### config.mk
export PLATFORM = asap7
export DESIGN_NAME = fir_prog
export DESIGN_NICKNAME = d
export VERILOG_FILES = /design/src/rtl/fir_pkg.sv /design/src/rtl/fir_tap_reg.sv /design/src/rtl/fir_prog.sv
export SDC_FILE = /design/constraint.sdc
export NUM_CORES = 1
export LEC_CHECK = 0
export ABC_AREA = 1
export BUFFER_PORTS_ARGS = -buffer_cell BUFx2_ASAP7_75t_R
export CAP_MARGIN = 20
export CORE_MARGIN = 1.2
export CORE_UTILIZATION = 67
export CORNER = BC
export DETAILED_ROUTE_END_ITERATION = 10
export GPL_TIMING_DRIVEN = 0
export PLACE_DENSITY = 0.88
export SLEW_MARGIN = 20
export SYNTH_ARGS = -nofsm -noshare
export SYNTH_HDL_FRONTEND = slang
export SYNTH_SLANG_ARGS = --single-unit
### constraint.sdc
# times in ps, capacitances in fF
create_clock -name clk -period 620 [get_ports clk]
set_input_delay 124 -clock clk [delete_from_list [all_inputs] [get_ports clk]]
set_output_delay 124 -clock clk [all_outputs]
set_load 0.5 [all_outputs]
### src/rtl/fir_pkg.sv
// rtl/fir_pkg.sv - shared constants, width helper and word types for the programmable FIR
// Purpose: default parameter values, accumulator-width function, default-width word typedefs.
// Ports: none.
package fir_pkg;

   localparam int TAPS_DEF   = 4;
   localparam int DATA_W_DEF = 4;
   localparam int COEF_W_DEF = 4;

   // One full product plus enough growth bits to add TAPS of them without overflow,
   // including the case where every operand is the most negative value.
   function automatic int fir_acc_w(input int taps, input int dw, input int cw);
      return dw + cw + $clog2(taps);
   endfunction

   localparam int ACC_W_DEF = fir_acc_w(TAPS_DEF, DATA_W_DEF, COEF_W_DEF);

   typedef logic signed [DATA_W_DEF-1:0]            sample_t;
   typedef logic signed [COEF_W_DEF-1:0]            coef_t;
   typedef logic signed [DATA_W_DEF+COEF_W_DEF-1:0] prod_t;
   typedef logic signed [ACC_W_DEF-1:0]             acc_t;

endpackage

### src/rtl/fir_tap_reg.sv
// rtl/fir_tap_reg.sv - one delay-line stage of the FIR
// Purpose: W-bit register with asynchronous active-low reset, synchronous clear and load enable.
// Ports: clk_i, rst_ni (async, active-low), clear_i (sync, wins over en_i), en_i, d_i, q_o.
module fir_tap_reg #(
   parameter int W = 4
) (
   input  logic                clk_i,
   input  logic                rst_ni,
   input  logic                clear_i,
   input  logic                en_i,
   input  logic signed [W-1:0] d_i,
   output logic signed [W-1:0] q_o
);

   logic signed [W-1:0] q_q;
   logic signed [W-1:0] q_d;

   always_comb begin
      q_d = q_q;
      if (clear_i) begin
         q_d = '0;
      end else if (en_i) begin
         q_d = d_i;
      end
   end

   always_ff @(posedge clk_i or negedge rst_ni) begin
      if (!rst_ni) begin
         q_q <= '0;
      end else begin
         q_q <= q_d;
      end
   end

   assign q_o = q_q;

endmodule

### src/rtl/fir_prog.sv
// rtl/fir_prog.sv - pipelined programmable-coefficient direct-form FIR filter
// Purpose: TAPS-deep sample delay line, runtime-writable coefficient bank, registered
//          product stage and registered full-precision adder stage.
// Ports: clk, rst (async, active-low), in_valid/x_in (sample in), clear (sync flush),
//        coef_we/coef_addr/coef_data (coefficient write), out_valid/y_out (result).
module fir_prog
   import fir_pkg::*;
#(
   parameter int TAPS   = TAPS_DEF,
   parameter int DATA_W = DATA_W_DEF,
   parameter int COEF_W = COEF_W_DEF
) (
   input  logic                                            clk,
   input  logic                                            rst,
   input  logic                                            in_valid,
   input  logic signed [DATA_W-1:0]                        x_in,
   input  logic                                            clear,
   input  logic                                            coef_we,
   input  logic [$clog2(TAPS)-1:0]                         coef_addr,
   input  logic signed [COEF_W-1:0]                        coef_data,
   output logic                                            out_valid,
   output logic signed [fir_acc_w(TAPS, DATA_W, COEF_W)-1:0] y_out
);

   localparam int ACC_W  = fir_acc_w(TAPS, DATA_W, COEF_W);
   localparam int PROD_W = DATA_W + COEF_W;
   localparam int AW     = $clog2(TAPS);

   logic signed [DATA_W-1:0] x_q    [TAPS];
   logic signed [COEF_W-1:0] coef_q [TAPS];
   logic signed [COEF_W-1:0] coef_d [TAPS];
   logic signed [PROD_W-1:0] p_q    [TAPS];
   logic signed [PROD_W-1:0] p_d    [TAPS];
   logic signed [ACC_W-1:0]  acc_d;
   logic signed [ACC_W-1:0]  y_q;
   logic                     v0_q;
   logic                     v1_q;
   logic                     out_valid_q;

   // Delay line: shifts only on accepted samples, so it never holds bubbles.
   genvar k;
   generate
      for (k = 0; k < TAPS; k++) begin : g_tap
         logic signed [DATA_W-1:0] tap_d;
         if (k == 0) begin : g_head
            assign tap_d = x_in;
         end else begin : g_body
            assign tap_d = x_q[k-1];
         end
         fir_tap_reg #(.W(DATA_W)) u_tap (
            .clk_i  (clk),
            .rst_ni (rst),
            .clear_i(clear),
            .en_i   (in_valid),
            .d_i    (tap_d),
            .q_o    (x_q[k])
         );
      end
   endgenerate

   // Addresses at or above TAPS match no entry, so such writes fall away.
   always_comb begin
      coef_d = coef_q;
      for (int i = 0; i < TAPS; i++) begin
         if (coef_we && coef_addr == AW'(i)) begin
            coef_d[i] = coef_data;
         end
      end
   end

   // Operands are sign-extended to the product width before multiplying.
   always_comb begin
      for (int i = 0; i < TAPS; i++) begin
         p_d[i] = PROD_W'(coef_q[i]) * PROD_W'(x_q[i]);
      end
   end

   always_comb begin
      acc_d = '0;
      for (int i = 0; i < TAPS; i++) begin
         acc_d = acc_d + ACC_W'(p_q[i]);
      end
   end

   // Coefficient writes are independent of clear; y_q only moves with a valid result.
   always_ff @(posedge clk or negedge rst) begin
      if (!rst) begin
         for (int i = 0; i < TAPS; i++) begin
            coef_q[i] <= '0;
            p_q[i]    <= '0;
         end
         v0_q        <= 1'b0;
         v1_q        <= 1'b0;
         out_valid_q <= 1'b0;
         y_q         <= '0;
      end else begin
         coef_q <= coef_d;
         if (clear) begin
            for (int i = 0; i < TAPS; i++) begin
               p_q[i] <= '0;
            end
            v0_q        <= 1'b0;
            v1_q        <= 1'b0;
            out_valid_q <= 1'b0;
         end else begin
            p_q         <= p_d;
            v0_q        <= in_valid;
            v1_q        <= v0_q;
            out_valid_q <= v1_q;
            if (v1_q) begin
               y_q <= acc_d;
            end
         end
      end
   end

   assign out_valid = out_valid_q;
   assign y_out     = y_q;

endmodule

# == Word-level counts from Yosys, hierarchy flattened ==
# Index checks and enable logic that the tools add are counted.
# word_totals
out_inout_bits,11
ff_bits,77
input_bits,15
word_cells,46
# op_classes
mux,12
bitwise,1
multipliers,4
n_addsub,3
reduce_logical,7
n_eq_ne,3
# ops
cell,n
multiplier 4 x 4 -> 8 bit,4
two-way mux 32 bit,1
two-way mux 4 bit,8
adder 10 x 8 -> 10 bit,1
adder 9 x 8 -> 10 bit,1
adder 8 x 8 -> 9 bit,1
== test 2 bit (second input constant),2
logical AND 1 bit,4
two-way mux 1 bit,3
== test 2 x 1 -> 1 bit (second input constant),1
zero test 2 bit,1
AND reduction 2 bit,1
nonzero test 2 bit,1
inverter 1 bit,1

# == Longest topological paths before layout ==
# Gate-level depths: netlist of run 1.
# logic_depth
word_depth,3
depth_mapped,14
ltp_nobuf,14

# == Cells and area by module ==
# Synthesis of run 1 repeated with hierarchy kept, for this count alone.
# hier_totals
hier_cells,661
area_unflattened_um2,88.442
# modules_own_cells
module,cells_each,area_per_inst_um2,n_inst,seq_area_each_um2
fir_prog,561,74.445,1,23.124
fir_tap_reg,25,3.499,4,1.516

# == Least setup slack after synthesis of run 1 ==
# Ideal clock, no wire load.
# synth_path
path_kind,register to register
from,reg coef_q[4] (netlist name)
to,reg p_q[14] (netlist name)
required_ps,605.0
setup_time_ps,15.0
arrival_time_ps,324.6
synth_period_minus_slack_ps,339.6
stages_incl_launch_ff,14
n_path_buf,0
slack_ps,280.4
cell_sequence,DFFASRHQNx1 INVx1 NOR2x1 FAx1 FAx1 INVx1 FAx1 INVx1 NOR2x2 FAx1 FAx1 NOR2x1 OAI21x1 NAND2x2
# synth_between
elab_chain_len,2
# synth_rtl
element,line,text
start: declaration,fir_prog.sv:30,logic signed [COEF_W-1:0] coef_q [TAPS];
start signal: assignment,fir_prog.sv:97,coef_q <= coef_d;
multiplier 4 x 4 -> 8 bit,fir_prog.sv:74,p_d[i] = PROD_W'(coef_q[i]) * PROD_W'(x_q[i]);
two-way mux 32 bit,fir_prog.sv:98,if (clear) begin
end signal: assignment,fir_prog.sv:106,p_q <= p_d;
end: declaration,fir_prog.sv:32,logic signed [PROD_W-1:0] p_q [TAPS];
# Every way passes these cells.
# A chain may end at the register's enable or synchronous reset.

# == Worst setup path in the final report of run 1 ==
# layout_path
from,reg coef_q[12] (netlist name)
to,reg p_q[29] (netlist name)
# Same word-level chain as after synthesis.

==> results of run 1 <==
critical path: stages, from the launching register on:
cell and delay (ps):
DFFASRHQNx1 58, INVx1 18, NOR2x1 13, FAx1 49, FAx1 48, INVx1 13, FAx1 39, INVx1 17
NOR2x2 14, FAx1 22, FAx1 41, AND2x2 19
power groups by stage:
stage	registers, W	clock network (W)	logic, W
floorplan	0.000170	0	0.000110
global placement	0.000173	0	0.000129
detailed placement	0.000173	0	0.000131
CTS	0.000170	0.000134	0.000132
global route	0.000171	0.000140	0.000141
finish	0.000170	0.000134	0.000133
layout make-up:
type                    instances  area [um2]  share of cell area
multi-input cells             378       45.31              0.4993
repair buffers                 26       2.333             0.02570
flip-flops and latches         77       29.19              0.3216
plain buffers                  16       1.356             0.01494
well taps                      80       2.333             0.02570
clock buffers                  14       1.706             0.01880
clock inverters                 2      0.1604            0.001767
tie cells                      77       3.368             0.03711
inverters                     114       5.001             0.05510
registers in the layout (all words and copies together), names as in the netlist:
register,count
v1_q,1
coef_q,16
p_q,32
g_tap.u_tap.q_o,16
out_valid,1
v0_q,1
y_out,10
routing by layer:
metal | vias to the layer above | part of all wire
M2 | 2685 | 0.31
M5 | 0 | 0.017
M6 | 0 | 0
M1 | 1807 | -
M3 | 239 | 0.60
M7 | - | 0
M4 | 23 | 0.073
Yosys cell counts:
master,number,area [um2]
INVx1,113,4.943
NOR2x1,92,8.048
DFFASRHQNx1,77,29.19
FAx1,46,9.390
NAND2x1,41,3.587
AO21x1,35,3.062
XOR2x2,32,5.132
AND3x1,20,1.750
AND2x2,16,1.400
OAI21x1,14,1.633
AO22x1,13,1.706
AOI21x1,11,1.283
BUFx2,11,0.8019
NOR2x2,10,1.458
MAJx2,8,1.050
OA21x2,8,0.8165
XNOR2x2,8,1.283
XOR2x1,6,1.050
NAND2x2,4,0.5832
BUFx3,3,0.2624
NAND3x1,3,0.4811
OR2x2,3,0.2624
XNOR2x1,3,0.5249
AOI211x1,2,0.3499
BUFx6f,2,0.2916
NOR3x1,2,0.3208
INVx2,1,0.05832
OAI22x1,1,0.1458
TIEHIx1,1,0.04374
worst max-delay path by stage:
stage                     cells past startpoint  slack [ps]                    from                end
after floorplan                              13         280   coef_q[4]$_DFFE_PN0P_  p_q[14]$_DFF_PN0_
after global placement                       13         266   coef_q[4]$_DFFE_PN0P_  p_q[14]$_DFF_PN0_
after detailed placement                     13         259  coef_q[12]$_DFFE_PN0P_  p_q[31]$_DFF_PN0_
after CTS                                    13         254  coef_q[12]$_DFFE_PN0P_  p_q[31]$_DFF_PN0_
after global routing                         13         240   coef_q[4]$_DFFE_PN0P_  p_q[14]$_DFF_PN0_
final                                        11         254  coef_q[12]$_DFFE_PN0P_  p_q[29]$_DFF_PN0_
logic make-up after synthesis:
logic type,count (synthesis),synth area share
xor gates and xnor gates,49,0.09876
AOI/OAI and AO/OA,84,0.1112
and+or+nand+nor,191,0.2211
buffers and inverters,130,0.07857
adders and majority gates,54,0.1290
other,1,0.0005406
DFF,77,0.3608
stage by stage:
step,power [W],utilization,setup WS [ps]
after floorplan,0.0002807,-,280.4
after global placement,0.0003017,0.7496,266.0
after detailed placement,0.0003047,0.7496,259.2
after CTS,0.0004355,0.7655,254.2
after global routing,0.0004514,0.7704,240.3
final,0.0004367,0.7704,254.0
==> reports/qor.csv, run 1 <==
stage;metric;value;unit
run_status;outcome;completed;
layout;Area Growth Syn to Fin;12.18;%
placement;placed cells;766;
layout;fin nets;760;
setup_path;Reg-to-Reg Start;coef_q[12]$_DFFE_PN0P_;
global_route;M3 Resource Use GR;0.2202;
setup_path;critical path capture point type;register;
layout;share of layout cells above drive strength 1;0.2102;
sta;worst hold slack;32.50;ps
routing;via count;4754;
logic_synthesis;Synth warnings;1;
setup_path;data required time of the worst path;654;ps
global_route;M2 usage;0.1778;
floorplanning;total core area;117.8;um2
setup_path;critical path type;reg2reg;
setup_path;Reg2Reg Depth;11;
layout;most frequent cells in the layout;INVx1 (113), NOR2x1 (92), DFFASRHQNx1 (77), TIEHIx1 (77), FAx1 (46);
routing;drt wl/cell;1.592;um
layout;post-route insts no fill;784;
clock_network;CTS tree;done;
floorplanning;die height;13.39;um
clock_network;post-CTS resize count;0;
clock_network;post-cts hold buffer count;0;
power_and_ir_drop;Leakage;47.71;nW
routing;M3 routed WL;748;um
logic_synthesis;count of cell types in the netlist;29;
floorplanning;initial core utilization;0.6868;
sta;setup TNS;0;ps
routing;M2 WL;386;um
sta;RSZ-0062 raised after global routing;no;
sta;Final Hold Viols;0;
routing;M4 routed WL;91;um
placement;Placed Area;88.31;um2
worst_hold_path;Hold Path Depth;1;
layout;most common cell after layout, fill and taps aside;INVx1;
floorplanning;Die X;13.39;um
sta;crit path time final;366.0;ps
clock_network;CTS max path bufs;2;
worst_hold_path;min-delay src;v0_q$_DFF_PN0_;
power_and_ir_drop;Power Density;4812;mW/mm2
sta;clock skew;3.193;ps
power_and_ir_drop;Sw Pwr;0.0001578;W
power_and_ir_drop;Clock power frac;0.307;
global_route;first-pass GRT wire length;2147;um
power_and_ir_drop;combinational share of power;0.305;
logic_synthesis;synthesized netlist cell count;586;
sta;Slew @ Worst Pin;79.43;ps
routing;DRT iter0 DRCs;149;
setup_path;CP startpoint kind;register;
sta;Fmax;2.732;GHz
clock_network;post-CTS setup buffer count;0;
sta;final setup fails;0;
global_route;GR Overflow Total;0;
global_route;Top Usage Layer GRT;M3;
routing;first-pass iteration count of the detailed router;4;
floorplanning;# rows;40;
power_and_ir_drop;sequential share of power;0.388;
power_and_ir_drop;Peak VDD IR;2.800;mV
global_route;Total GRT Usage;0.09138;
global_route;M4 Resource Use GR;0.01921;
logic_synthesis;area of the mapped netlist;80.90;um2
routing;Routed Antenna Nets;0;
worst_hold_path;Hold Path Class;reg2reg;
logic_synthesis;Post-Syn Area per Cell;0.1381;um2
clock_network;Clk pin slew, worst setup/hold paths;18;ps
power_and_ir_drop;switch share;0.3613;
setup_path;R2R setup slack;254;ps
setup_path;Critical Path AT;400;ps
power_and_ir_drop;internal power;0.0002789;W
clock_network;worst-skew pair later-pin latency;48;ps
sta;Tcrit/Tclk final;0.5903;
routing;DRC;0;
global_route;vias in the first global route;4803;
routing;drt total wl;1248;um
layout;ant diodes;0;
sta;final max-slew violation count;0;
routing;vias per cell;6.064;
logic_synthesis;sequential fraction of the synthesis area;0.3608;
clock_network;CTS buffer count;9;
placement;GP Congestion;0.5699;
global_route;pin count of the biggest net entering global routing;78;
clock_network;CTS H-Tree Depth;3;
floorplanning;# IOs;26;
layout;Finished Cell Area;90.76;um2
clock_network;TritonCTS Sinks;77;
setup_path;critical-path maximum fanout;4;
run;Max-cap violations;0;
floorplanning;die footprint;179.2;um2
worst_hold_path;Hold EP;v1_q$_DFF_PN0_;
placement;Port Buffer Count;24;
layout;FILL cells;576;
placement;dpl hpwl;1035;um
logic_synthesis;register bit count reported by yosys;77;
setup_path;Critical R2R Capture;p_q[29]$_DFF_PN0_;
sta;Slew HR;0.7518;
clock_network;clk root buf;BUFx4;
No activity file was read; power rests on OpenSTA's default activity.
==> run 2: changes to the inputs <==
--- a/config.mk
+++ b/config.mk
@@ -9,11 +9,11 @@
 export BUFFER_PORTS_ARGS = -buffer_cell BUFx2_ASAP7_75t_R
 export CAP_MARGIN = 20
 export CORE_MARGIN = 1.2
-export CORE_UTILIZATION = 67
+export CORE_UTILIZATION = 56
 export CORNER = BC
 export DETAILED_ROUTE_END_ITERATION = 10
 export GPL_TIMING_DRIVEN = 0
-export PLACE_DENSITY = 0.88
+export PLACE_DENSITY = 0.78
 export SLEW_MARGIN = 20
 export SYNTH_ARGS = -nofsm -noshare
 export SYNTH_HDL_FRONTEND = slang
==> constraint.sdc (replaced) <==
# times in ps, capacitances in fF
create_clock -name clk -period 320 [get_ports clk]
set_input_delay 64 -clock clk [delete_from_list [all_inputs] [get_ports clk]]
set_output_delay 64 -clock clk [all_outputs]
set_load 0.5 [all_outputs]
==> run 2 against run 1 <==
Net effect: the flow now finishes with violations (negative setup slack); maximum frequency up 7.4%; global-route usage shrank 1.1 points; register-to-register slack got worse by 270 ps; core utilization shrank 8.8 points; hold slack lost 13 ps; cell count grew 6.1%; die area rose by 16%; critical path type unchanged; critical endpoint is now p_q[14]$_DFF_PN0_.
==> reports/qor.csv, run 2 (same netlist as run 1, synthesis figures left out) <==
stage;metric;value;unit
clock_network;CTS H-Tree Depth;3;
routing;M3 routed WL;726;um
floorplanning;die height;14.42;um
run;Max-cap violations;0;
sta;Slew HR;0.7665;
setup_path;Reg2Reg Depth;13;
sta;clock skew;2.927;ps
power_and_ir_drop;Power Density;8792;mW/mm2
sta;Tcrit/Tclk final;1.065;
placement;Placed Area;88.49;um2
setup_path;critical-path maximum fanout;2;
run_status;failing checks;negative setup slack;
floorplanning;die footprint;207.9;um2
routing;M2 WL;450;um
clock_network;CTS buffer count;9;
sta;Fmax;2.936;GHz
sta;final setup fails;12;
placement;pre-CTS setup slack;-36.87;ps
routing;via count;4899;
floorplanning;initial core utilization;0.5839;
layout;most frequent cells in the layout;INVx1 (113), NOR2x1 (92), DFFASRHQNx1 (77), TIEHIx1 (77);
clock_network;clk root buf;BUFx4;
setup_path;data required time of the worst path;354;ps
routing;drt wl/cell;1.535;um
global_route;GR Overflow Total;0;
setup_path;critical path capture point type;register;
sta;Slew @ Worst Pin;74.71;ps
clock_network;post-cts hold buffer count;0;
layout;share of layout cells above drive strength 1;0.2560;
layout;Area Growth Syn to Fin;16.80;%
layout;max reg flops;32;
placement;Port Buffer Count;24;
setup_path;R2R setup slack;-21;ps
clock_network;CTS tree;done;
setup_path;CP startpoint kind;register;
layout;ant diodes;0;
global_route;Total GRT Usage;0.08081;
setup_path;Critical Path AT;375;ps
sta;Final Hold Viols;0;
layout;FILL cells;737;
floorplanning;Die X;14.42;um
sta;RSZ-0062 raised after global routing;yes;
setup_path;critical path type;reg2reg;
layout;Finished Cell Area;94.49;um2
floorplanning;# IOs;26;
placement;dpl hpwl;1011;um
routing;DRT iter0 DRCs;109;
routing;DRC;0;
worst_hold_path;Hold Path Class;in2async;
layout;most common cell after layout, fill and taps aside;INVx1;
clock_network;worst-skew pair later-pin latency;47;ps
setup_path;Reg-to-Reg Start;coef_q[4]$_DFFE_PN0P_;
floorplanning;total core area;138.6;um2
global_route;vias in the first global route;4765;
layout;fin nets;803;
clock_network;CTS max path bufs;2;
routing;vias per cell;5.888;
sta;slack of the critical path;-20.64;ps
clock_network;TritonCTS Sinks;77;
global_route;pin count of the biggest net entering global routing;78;
power_and_ir_drop;Peak VDD IR;4.075;mV
routing;M4 routed WL;78;um
power_and_ir_drop;Leakage;52.18;nW
routing;drt total wl;1277;um
placement;placed cells;772;
floorplanning;# rows;43;
sta;final max-slew violation count;0;
routing;Routed Antenna Nets;0;
sta;crit path time final;340.6;ps
clock_network;Clk pin slew, worst setup/hold paths;18;ps
layout;post-route insts no fill;832;
layout;Most flops, register;p_q;
setup_path;Critical R2R Capture;p_q[14]$_DFF_PN0_;
placement;GP Congestion;0.5387;
run_status;outcome;finished with violations;
routing;first-pass iteration count of the detailed router;2;
global_route;first-pass GRT wire length;2193;um
-- run 2: what timing repair did --
item | 4_1_cts | 5_1_grt
setup buffers | 35 | 8
gates resized for setup | 0 | 1
pin swaps | 6 | 3
endpoints found under the hold margin | 0 | 0
gates cloned | 0 | 0
endpoints found under the setup margin | 17 | 15
-- run 2: worst max-delay path, cell delays in order (launching register included) --
cell	delay, ps
DFFASRHQNx1	48
INVx1	14
NOR2x1	12
FAx1	46
FAx1	45
INVx1	14
FAx1	36
INVx1	15
NOR2x2	11
FAx1	18
FAx1	27
AND2x2	21
NAND2x1	9
NAND2x2	9
-- run 2: how the worst max path moves through the flow --
stage	slack [ps]	start	end	depth (start not counted)
after CTS	-17	coef_q[12]$_DFFE_PN0P_	p_q[29]$_DFF_PN0_	11
after global routing	-31	coef_q[12]$_DFFE_PN0P_	p_q[29]$_DFF_PN0_	11
after detailed placement	-37	coef_q[12]$_DFFE_PN0P_	p_q[29]$_DFF_PN0_	11
after global placement	-34	coef_q[4]$_DFFE_PN0P_	p_q[14]$_DFF_PN0_	13
final	-21	coef_q[4]$_DFFE_PN0P_	p_q[14]$_DFF_PN0_	13
after floorplan	-19	coef_q[4]$_DFFE_PN0P_	p_q[14]$_DFF_PN0_	13
-- run 2: where the power goes --
part           total [W]  internal, W  switching, W
logic           0.000292     0.000133      0.000159
clock network   0.000224     0.000101      0.000123
registers       0.000314     0.000289     0.0000252
-- run 2: layout make-up --
cell class                      instances  area [um2]  share of cell area
Tie cell                               77       3.368             0.03564
Multi-Input combinational cell        378       45.37              0.4802
Clock inverter                          3      0.2479            0.002623
Inverter                              114       5.001             0.05292
Tap cell                               86       2.508             0.02654
Clock buffer                           12       1.298             0.01373
Sequential cell                        77       29.19              0.3089
Buffer                                 16       1.356             0.01435
Timing Repair Buffer                   69       6.153             0.06511
-- run 2: metal layers --
| metal | vias up | part of all wire | global-route usage |
|---|---|---|---|
| M1 | 1893 | - | - |
| M2 | 2814 | 0.35 | 0.1717 |
| M3 | 177 | 0.57 | 0.1812 |
| M4 | 15 | 0.061 | 0.01660 |
| M5 | 0 | 0.017 | 0.02165 |
| M6 | 0 | 0 | 0 |
| M7 | - | 0 | 0 |
-- run 2: per-stage QoR --
stage                     total power (W)  setup TNS (ps)  utilization  hold slack [ps]
after floorplan                 0.0005440          -133.7            -            32.61
final                           0.0008308          -154.8       0.6820            19.97
after global placement          0.0005859          -309.7       0.6386            33.58
after CTS                       0.0008315          -153.6       0.6719            25.46
after global routing            0.0008607          -315.2       0.6820            18.04
after detailed placement        0.0005901          -395.5       0.6386            33.81
